`src/rtl/buffer_link_arbiter.sv`:
```
// rtl/buffer_link_arbiter.sv - round-robin arbiter sharing one buffer write port among four links
module buffer_link_arbiter #(
  parameter int DATA_WIDTH = 40,
  parameter int NUM_LINKS  = 4
) (
  input  logic                            i_clk,
  input  logic                            i_rst,
  input  logic [NUM_LINKS-1:0]            i_req,
  input  logic [NUM_LINKS-1:0]            i_multi_width,
  input  logic [NUM_LINKS*DATA_WIDTH-1:0] i_link_data,
  input  logic                            i_buf_full,
  output logic [NUM_LINKS-1:0]            o_grant,
  output logic [1:0]                      o_link_num,
  output logic [NUM_LINKS-1:0]            o_ack,
  output logic [NUM_LINKS-1:0]            o_out_full,
  output logic                            o_buf_wr,
  output logic [DATA_WIDTH-1:0]           o_buf_data,
  output logic                            o_abort
);

  localparam logic [0:0] IDLE = 1'b0;
  localparam logic [0:0] XFER = 1'b1;

  logic [0:0]           r_state;
  logic [1:0]           r_rr_ptr;
  logic [1:0]           r_winner;
  logic                 r_multi;
  logic                 r_beat;
  logic                 r_abort;

  logic [NUM_LINKS-1:0] w_onehot;
  logic [NUM_LINKS-1:0] w_arb_req;
  logic [1:0]           w_cand;
  logic [1:0]           w_arb_idx;
  logic                 w_arb_any;
  logic                 w_xfer;
  logic                 w_final;
  logic                 w_buf_wr;

  assign w_xfer   = (r_state == XFER);
  assign w_onehot = 4'b0001 << r_winner;
  assign w_final  = !r_multi || r_beat;
  // Reset wins over an in-flight beat, so the strobe is masked in the reset cycle.
  assign w_buf_wr = w_xfer && !i_buf_full && i_req[r_winner] && !i_rst;

  // The finishing link's req is still up for its last beat; it must not re-win here.
  assign w_arb_req = w_xfer ? (i_req & ~w_onehot) : i_req;

  always_comb begin
    w_arb_any = 1'b0;
    w_arb_idx = r_rr_ptr;
    w_cand    = r_rr_ptr;
    for (int k = NUM_LINKS - 1; k >= 0; k--) begin
      w_cand = r_rr_ptr + 2'(k);
      if (w_arb_req[w_cand]) begin
        w_arb_any = 1'b1;
        w_arb_idx = w_cand;
      end
    end
  end

  always_ff @(posedge i_clk) begin
    if (i_rst) begin
      r_state  <= IDLE;
      r_rr_ptr <= 2'd0;
      r_winner <= 2'd0;
      r_multi  <= 1'b0;
      r_beat   <= 1'b0;
      r_abort  <= 1'b0;
    end else begin
      r_abort <= 1'b0;
      case (r_state)
        IDLE: begin
          if (w_arb_any) begin
            r_winner <= w_arb_idx;
            r_multi  <= i_multi_width[w_arb_idx];
            r_beat   <= 1'b0;
            r_rr_ptr <= w_arb_idx + 2'd1;
            r_state  <= XFER;
          end
        end
        default: begin
          if (!i_req[r_winner]) begin
            r_abort <= 1'b1;
            r_beat  <= 1'b0;
            r_state <= IDLE;
          end else if (w_buf_wr) begin
            if (!w_final) begin
              r_beat <= 1'b1;
            end else if (w_arb_any) begin
              r_winner <= w_arb_idx;
              r_multi  <= i_multi_width[w_arb_idx];
              r_beat   <= 1'b0;
              r_rr_ptr <= w_arb_idx + 2'd1;
            end else begin
              r_beat  <= 1'b0;
              r_state <= IDLE;
            end
          end
        end
      endcase
    end
  end

  always_comb begin
    case (r_winner)
      2'd1:    o_buf_data = i_link_data[1*DATA_WIDTH +: DATA_WIDTH];
      2'd2:    o_buf_data = i_link_data[2*DATA_WIDTH +: DATA_WIDTH];
      2'd3:    o_buf_data = i_link_data[3*DATA_WIDTH +: DATA_WIDTH];
      default: o_buf_data = i_link_data[0 +: DATA_WIDTH];
    endcase
  end

  assign o_grant    = w_xfer ? w_onehot : '0;
  assign o_link_num = r_winner;
  assign o_buf_wr   = w_buf_wr;
  assign o_ack      = w_buf_wr ? o_grant : '0;
  assign o_out_full = ~(o_grant & {NUM_LINKS{!i_buf_full}});
  assign o_abort    = r_abort;

endmodule

```
`config.mk`:
```
export PLATFORM = ihp-sg13g2
export DESIGN_NAME = buffer_link_arbiter
export DESIGN_NICKNAME = d
export VERILOG_FILES = /design/src/rtl/buffer_link_arbiter.sv
export SDC_FILE = /design/constraint.sdc
export NUM_CORES = 1
export LEC_CHECK = 0
export BUFFER_PORTS_ARGS = -buffer_cell sg13g2_buf_2
export CAP_MARGIN = 15
export CORE_AREA = 18 18 116 119
export DETAILED_ROUTE_END_ITERATION = 8
export DIE_AREA = 0 0 134 137
export PLACE_DENSITY_LB_ADDON = 0.2
export SLEW_MARGIN = 10
export SYNTH_ARGS = -nofsm -noshare
export SYNTH_HDL_FRONTEND = slang
export SYNTH_SLANG_ARGS = --single-unit
```
`constraint.sdc`:
```
create_clock -name i_clk -period 1.3 [get_ports i_clk]
set_input_delay 0.065 -clock i_clk [delete_from_list [all_inputs] [get_ports i_clk]]
set_output_delay 0.065 -clock i_clk [all_outputs]
set_load 0.02 [all_outputs]
```
==> results of run 1 <==
-- per-stage QoR --
stage | total power, mW | cells | setup slack, ps
detailed placement | 3.82 | 449 | -160
finish | 4.30 | 469 | -106
global placement | 3.79 | 449 | -103
floorplan | 2.81 | 189 | -160
CTS | 4.18 | 464 | -81.4
global route | 4.53 | 469 | -193
-- what timing repair did --
item | in CTS | in global routing
pin swaps | 9 | 14
cloned | 0 | 0
setup buffers | 12 | 5
gates resized for setup | 25 | 15
setup endpoints to repair | 27 | 23
-- cell families after synthesis --
logic type	Yosys count	share of synthesized area [%]
compound gates	34	10.1
xor+xnor	3	1.34
buf+inv	24	6.35
flops	8	12.0
mux	46	50.8
other cells	1	0.223
simple gates	66	19.1
-- state kept, by name (all words and copies together), names as in the netlist --
register / cells
r_rr_ptr: 2
o_link_num: 2
r_beat: 1
r_multi: 1
r_state: 1
o_abort: 1
-- layer usage --
layer   global-route usage (%)  share of wire, %  wire (µm)
Metal2                    28.6                56       9010
Metal3                    16.6                42       6720
Metal4                       0               1.7        275
Metal5                       0                 0          0
-- power breakdown --
group	internal (mW)	total, mW	switching [mW]
Combinational	2.05	3.65	1.60
Clock	0.0843	0.140	0.0550
Sequential	0.449	0.505	0.0553
-- area by class of cell --
| cell class | instances | area (µm²) | area share (%) |
|---|---|---|---|
| clock buffer | 3 | 43.5 | 0.729 |
| timing repair buffer | 295 | 2750 | 46.0 |
| sequential | 8 | 399 | 6.69 |
| multi-input combinational | 149 | 2690 | 45.1 |
| tie | 8 | 58.1 | 0.973 |
| inverter | 6 | 32.7 | 0.547 |
-- synth_stat cells (2+ instances only) --
cell type,n,area (µm²)
buf_2,2,18.1
nor3_1,5,45.4
nand3b_1,4,50.8
and2_1,3,27.2
mux2_1,5,90.7
mux4_1,41,1560
dfrbpq_1,8,392
a21oi_1,12,109
o21ai_1,15,136
inv_1,6,32.7
a22oi_1,4,43.4
nand2b_1,9,81.6
nor2b_1,8,72.6
buf_1,13,94.3
nand2_1,8,58.1
nand3_1,4,36.3
nor2_1,7,50.8
xor2_1,2,29.0
or2_1,7,63.5
buf_8,2,47.2
and3_1,2,25.4
nand4_1,4,43.5
or3_1,3,38.1
-- worst max path at each step --
| stage | end | cells after the start |
|---|---|---|
| 6_report | r_rr_ptr[1] | 10 |
| 2_1_floorplan | r_multi | 8 |
| 4_1_cts | r_rr_ptr[1] | 10 |
| 3_3_place_gp | r_rr_ptr[1] | 8 |
| 5_1_grt | r_rr_ptr[1] | 10 |
| 3_5_place_dp | r_rr_ptr[1] | 8 |
==> flow_metrics.py, run 1 <==
metrics = {
    "clock_network": {
        "cts_buffer_depth": 2,
        "root_buffer": "buf_4",
        "hold_buffers": 0,
        "cts_tree": "done",
        "clk_pin_slew_ps": 40,
        "htreeDepth": 1,
        "numCtsBuffers": 3,
        "clk_latency_ps": 160,
        "cts.sinks": 8,
    },
    "grt": {
        "grt_overflow_total": 0,
        "grt_max_degree": 9,
        "antenna_found_initial": 0,
        "track_usage_pct": 11.0,
        "grt_pass1_vias": 2718,
        "grt_pass1_wl_mm": 21.9,
    },
    "logic_synthesis": {
        "ys_seq_elements": 8,
        "synth_area_per_cell_um2": 17.9,
        "synth_flop_cell": "dfrbpq_1",
        "synth_cell_types": 31,
        "synth_cells": 182,
        "yosysSeqAreaShare_pct": 12.0,
        "syn_area_um2": 3260,
        "ys_warn_count": 1,
    },
    "drt": {
        "ant_nets": 0,
        "routed_wl_mm": 16.0,
        "num_vias": 2668,
        "via_per_inst": 5.69,
        "drtPass1Iterations": 4,
        "wire_per_inst_um": 34.1,
        "drt_iter0_markers": 162,
        "drc": 0,
    },
    "run_status": {
        "failed_checks": "negative setup slack",
        "outcome": "complete, but fails checks",
    },
    "floorplanning": {
        "core.rowCount": 26,
        "tap-cell-count": 0,
        "die_width_um": 134,
        "ios": 227,
        "die_h_um": 137,
        "initial_core_util_pct": 34.0,
        "core_area_um2": 9580,
        "dieArea_um2": 18400,
    },
    "job": {
        "cap_violations": 0,
    },
    "sta": {
        "setup_ws_ps": -106,
        "finalMaxSlewViolations": 0,
        "drv_fanout": 0,
        "grt_setup_unrepaired": "yes",
        "post-route-min-period_ps": 1410,
        "setup_viol": 6,
        "tightest_slew_ps": 289,
        "fin_crit_sh_pct": 108,
        "worst_hold_slack_ps": 61.6,
        "fmax_mhz": 711,
        "finalHoldViolCount": 0,
        "maxSlewHeadroom_pct": 88.5,
        "skew_ps": 1.59,
        "tns_ps": -433,
    },
    "pwr": {
        "vdd_ir_drop_max_mv": 7.39,
        "power.leakage_nw": 273,
        "p_per_area_nw_per_um2": 720,
    },
    "worst_setup_path": {
        "required_ps": 1340,
        "r2r_slack_ps": -110,
        "cp_cell_sequence": "xor2_1 > buf_2 > a22oi_1 > buf_1 > nor2b_2 > nor2b_1 > a221oi_1 > buf_2 > xor2_1 > a21oi_1",
        "path_max_fanout": 5,
        "cpLargestDelayFamily": "compound AO/OA/AOI/OAI gates",
        "path_buf_inv": 3,
        "crit_path_start": "r_rr_ptr[0]",
        "endpoint_kind": "flip-flop",
        "critPathKind": "flip-flop to flip-flop",
        "reg2regPathDepth": 10,
        "r2r-start": "r_rr_ptr[0]",
        "critPathArrivalTime_ps": 1450,
        "cp_slowest_cell": "dfrbpq_2",
        "timing.rr.end": "r_rr_ptr[1]",
        "slowest_delay_ps": 220,
        "critPathLaunchType": "flip-flop",
    },
    "min_path": {
        "min_path_cells": 2,
        "hold_end": "o_link_num[0]",
        "hold_path.startpoint": "i_rst",
        "worstHoldPathType": "primary input to flip-flop",
    },
    "layout": {
        "fin_area_um2": 5970,
        "n_antenna_cell": 0,
        "nNetsFinal": 642,
        "final_common_cell": "buf_2",
        "layout_common_cells": "buf_2 (236), buf_1 (46), mux4_1 (41)",
        "fin_util_pct": 62.3,
        "fill_cells": 515,
        "drive_gt1_share_pct": 57.1,
        "area_growth_pct": 83.4,
    },
    "place": {
        "gp_congestion": 0.597,
        "placed_area_um2": 5600,
        "dpl.hpwl_mm": 14.3,
        "port_buffers": 226,
    },
}
Power figures use the tool's default switching activity.
==> inputs of run 2 (changes only) <==
--- a/config.mk
+++ b/config.mk
@@ -10,7 +10,7 @@
 export CORE_AREA = 18 18 116 119
 export DETAILED_ROUTE_END_ITERATION = 8
 export DIE_AREA = 0 0 134 137
-export PLACE_DENSITY_LB_ADDON = 0.2
+export PLACE_DENSITY = 0.82
 export SLEW_MARGIN = 10
 export SYNTH_ARGS = -nofsm -noshare
 export SYNTH_HDL_FRONTEND = slang
==> run 2 against run 1 <==
The flow still finishes with violations (negative setup slack); clock-buffer cell count stayed put; via count up 1.3%; worst setup slack better by 7.5 ps; sequential cell count stayed put; largest cell class is now multi-input combinational cells.
==> flow_metrics.py, run 2 (synthesis results as in run 1) <==
metrics = {
    "run_status": {
        "outcome": "complete, but fails checks",
        "failed_checks": "negative setup slack",
    },
    "place": {
        "port_buffers": 226,
        "dpl.hpwl_mm": 14.5,
        "gp_congestion": 0.573,
        "place_ws_ps": -108,
        "placed_area_um2": 5610,
    },
    "drt": {
        "ant_nets": 0,
        "drc": 0,
        "via_per_inst": 5.84,
        "wl_metal3_mm": 7.18,
        "drt_iter0_markers": 179,
        "wl_metal2_mm": 7.88,
        "wire_per_inst_um": 34.7,
        "drtPass1Iterations": 4,
        "routed_wl_mm": 16.1,
        "route.metal4.wl_um": 974,
        "num_vias": 2704,
    },
    "grt": {
        "track_usage_pct": 10.9,
        "grt_pass1_vias": 2671,
        "grt_overflow_total": 0,
        "grt_max_degree": 9,
        "grt_pass1_wl_mm": 21.8,
        "antenna_found_initial": 0,
    },
    "pwr": {
        "p_int_mw": 2.53,
        "vdd_ir_drop_max_mv": 6.24,
        "p_total_mw": 4.24,
        "p_switching_mw": 1.71,
        "p_per_area_nw_per_um2": 719,
        "p_seq_share_pct": 11.8,
        "swShare_pct": 40.3,
        "p_clk_share_pct": 3.3,
        "power.leakage_nw": 276,
        "combPwrFrac_pct": 84.9,
    },
    "layout": {
        "final_common_cell": "buf_2",
        "layout_common_cells": "buf_2 (235), buf_1 (42), mux4_1 (41)",
        "nNetsFinal": 636,
        "fin_area_um2": 5900,
        "drive_gt1_share_pct": 57.2,
        "fill_cells": 512,
        "multi_input_area_um2": 2690,
        "regArea_um2": 399,
        "area_growth_pct": 81.2,
        "n_antenna_cell": 0,
    },
    "sta": {
        "fmax_mhz": 715,
        "fin_crit_sh_pct": 108,
        "post-route-min-period_ps": 1400,
        "finalHoldViolCount": 0,
        "drv_fanout": 0,
        "grt_setup_unrepaired": "yes",
        "finalMaxSlewViolations": 0,
        "tightest_slew_ps": 248,
        "maxSlewHeadroom_pct": 90.1,
        "tns_ps": -591,
        "skew_ps": 1.51,
        "setup_ws_ps": -98.5,
        "setup_viol": 11,
        "worst_hold_slack_ps": 64.7,
    },
    "worst_setup_path": {
        "critPathKind": "flip-flop to flip-flop",
        "reg2regPathDepth": 9,
        "cp_cell_sequence": "buf_8 > mux4_1 > nand2_2 > or3_1 > o21ai_1 > and2_2 > buf_8 > o21ai_1 > a21oi_1",
        "cp_slowest_cell": "mux4_1",
        "required_ps": 1340,
        "slowest_delay_ps": 230,
        "critPathLaunchType": "flip-flop",
        "path_max_fanout": 6,
        "endpoint_kind": "flip-flop",
        "critPathArrivalTime_ps": 1440,
    },
    "clock_network": {
        "clk_latency_ps": 160,
        "root_buffer": "buf_4",
        "cts_buffer_depth": 2,
        "numCtsBuffers": 3,
        "cts.sinks": 8,
        "hold_buffers": 0,
        "clk_pin_slew_ps": 30,
        "cts_tree": "done",
        "htreeDepth": 1,
    },
    "floorplanning": {
        "tap-cell-count": 0,
        "ios": 227,
        "die_width_um": 134,
        "die_h_um": 137,
        "core_area_um2": 9580,
        "initial_core_util_pct": 34.0,
        "core.rowCount": 26,
        "dieArea_um2": 18400,
    },
    "min_path": {
        "min_path_cells": 2,
        "worstHoldPathType": "primary input to flip-flop",
    },
    "job": {
        "cap_violations": 0,
    },
}
-- run 2: critical path: cells and delay by family (launching register included) --
kind / cells / cell delay, ps
AND/OR/NAND/NOR: 3 / 400
AO/OA/AOI/OAI: 3 / 270
multiplexers: 1 / 230
flip-flops: 1 / 200
buffers and inverters: 2 / 170
-- run 2: power groups by stage --
stage                     logic [mW]  clock network [mW]  registers [mW]
after global routing            3.78               0.155           0.509
final                           3.60               0.139           0.502
after global placement          3.28                   0           0.497
after floorplan                 2.32                   0           0.492
after CTS                       3.51               0.141           0.502
after detailed placement        3.34                   0           0.500
-- run 2: cell type report --
cell class / count / share of cell area, %
multi-input cells: 149 / 45.6
repair buffers: 289 / 45.3
flip-flops and latches: 8 / 6.77
tie cells: 8 / 0.984
clock buffers: 3 / 0.738
inverters: 6 / 0.554
-- run 2: what timing repair did --
item / 4_1_cts / 5_1_grt
setup buffers: 11 / 4
resized for setup: 27 / 9
setup endpoints to repair: 47 / 35
pin swaps: 20 / 6
-- run 2: path summary, 6_finish.rpt --
path | slack (ps) | from | end
worst min-delay path | 60 | i_rst | o_link_num[0]
worst min register to register | 310 | r_beat | r_beat
worst max-delay path | -100 | o_link_num[0] | r_rr_ptr[1]
worst max register to register | -100 | o_link_num[0] | r_rr_ptr[1]
-- run 2: layer usage --
layer	vias to the layer above	GRT usage, %	share of wire (%)
Metal1	1325	-	-
Metal2	1242	27.1	49
Metal3	133	16.6	45
Metal4	4	1.32	6.1
Metal5	-	0	0.093
-- run 2: metrics by stage --
stage | utilization [%] | cells
after CTS | 60.9 | 462
after detailed placement | 58.6 | 448
after floorplan | - | 189
final | 61.6 | 463
after global placement | 58.6 | 448
after global routing | 61.6 | 463
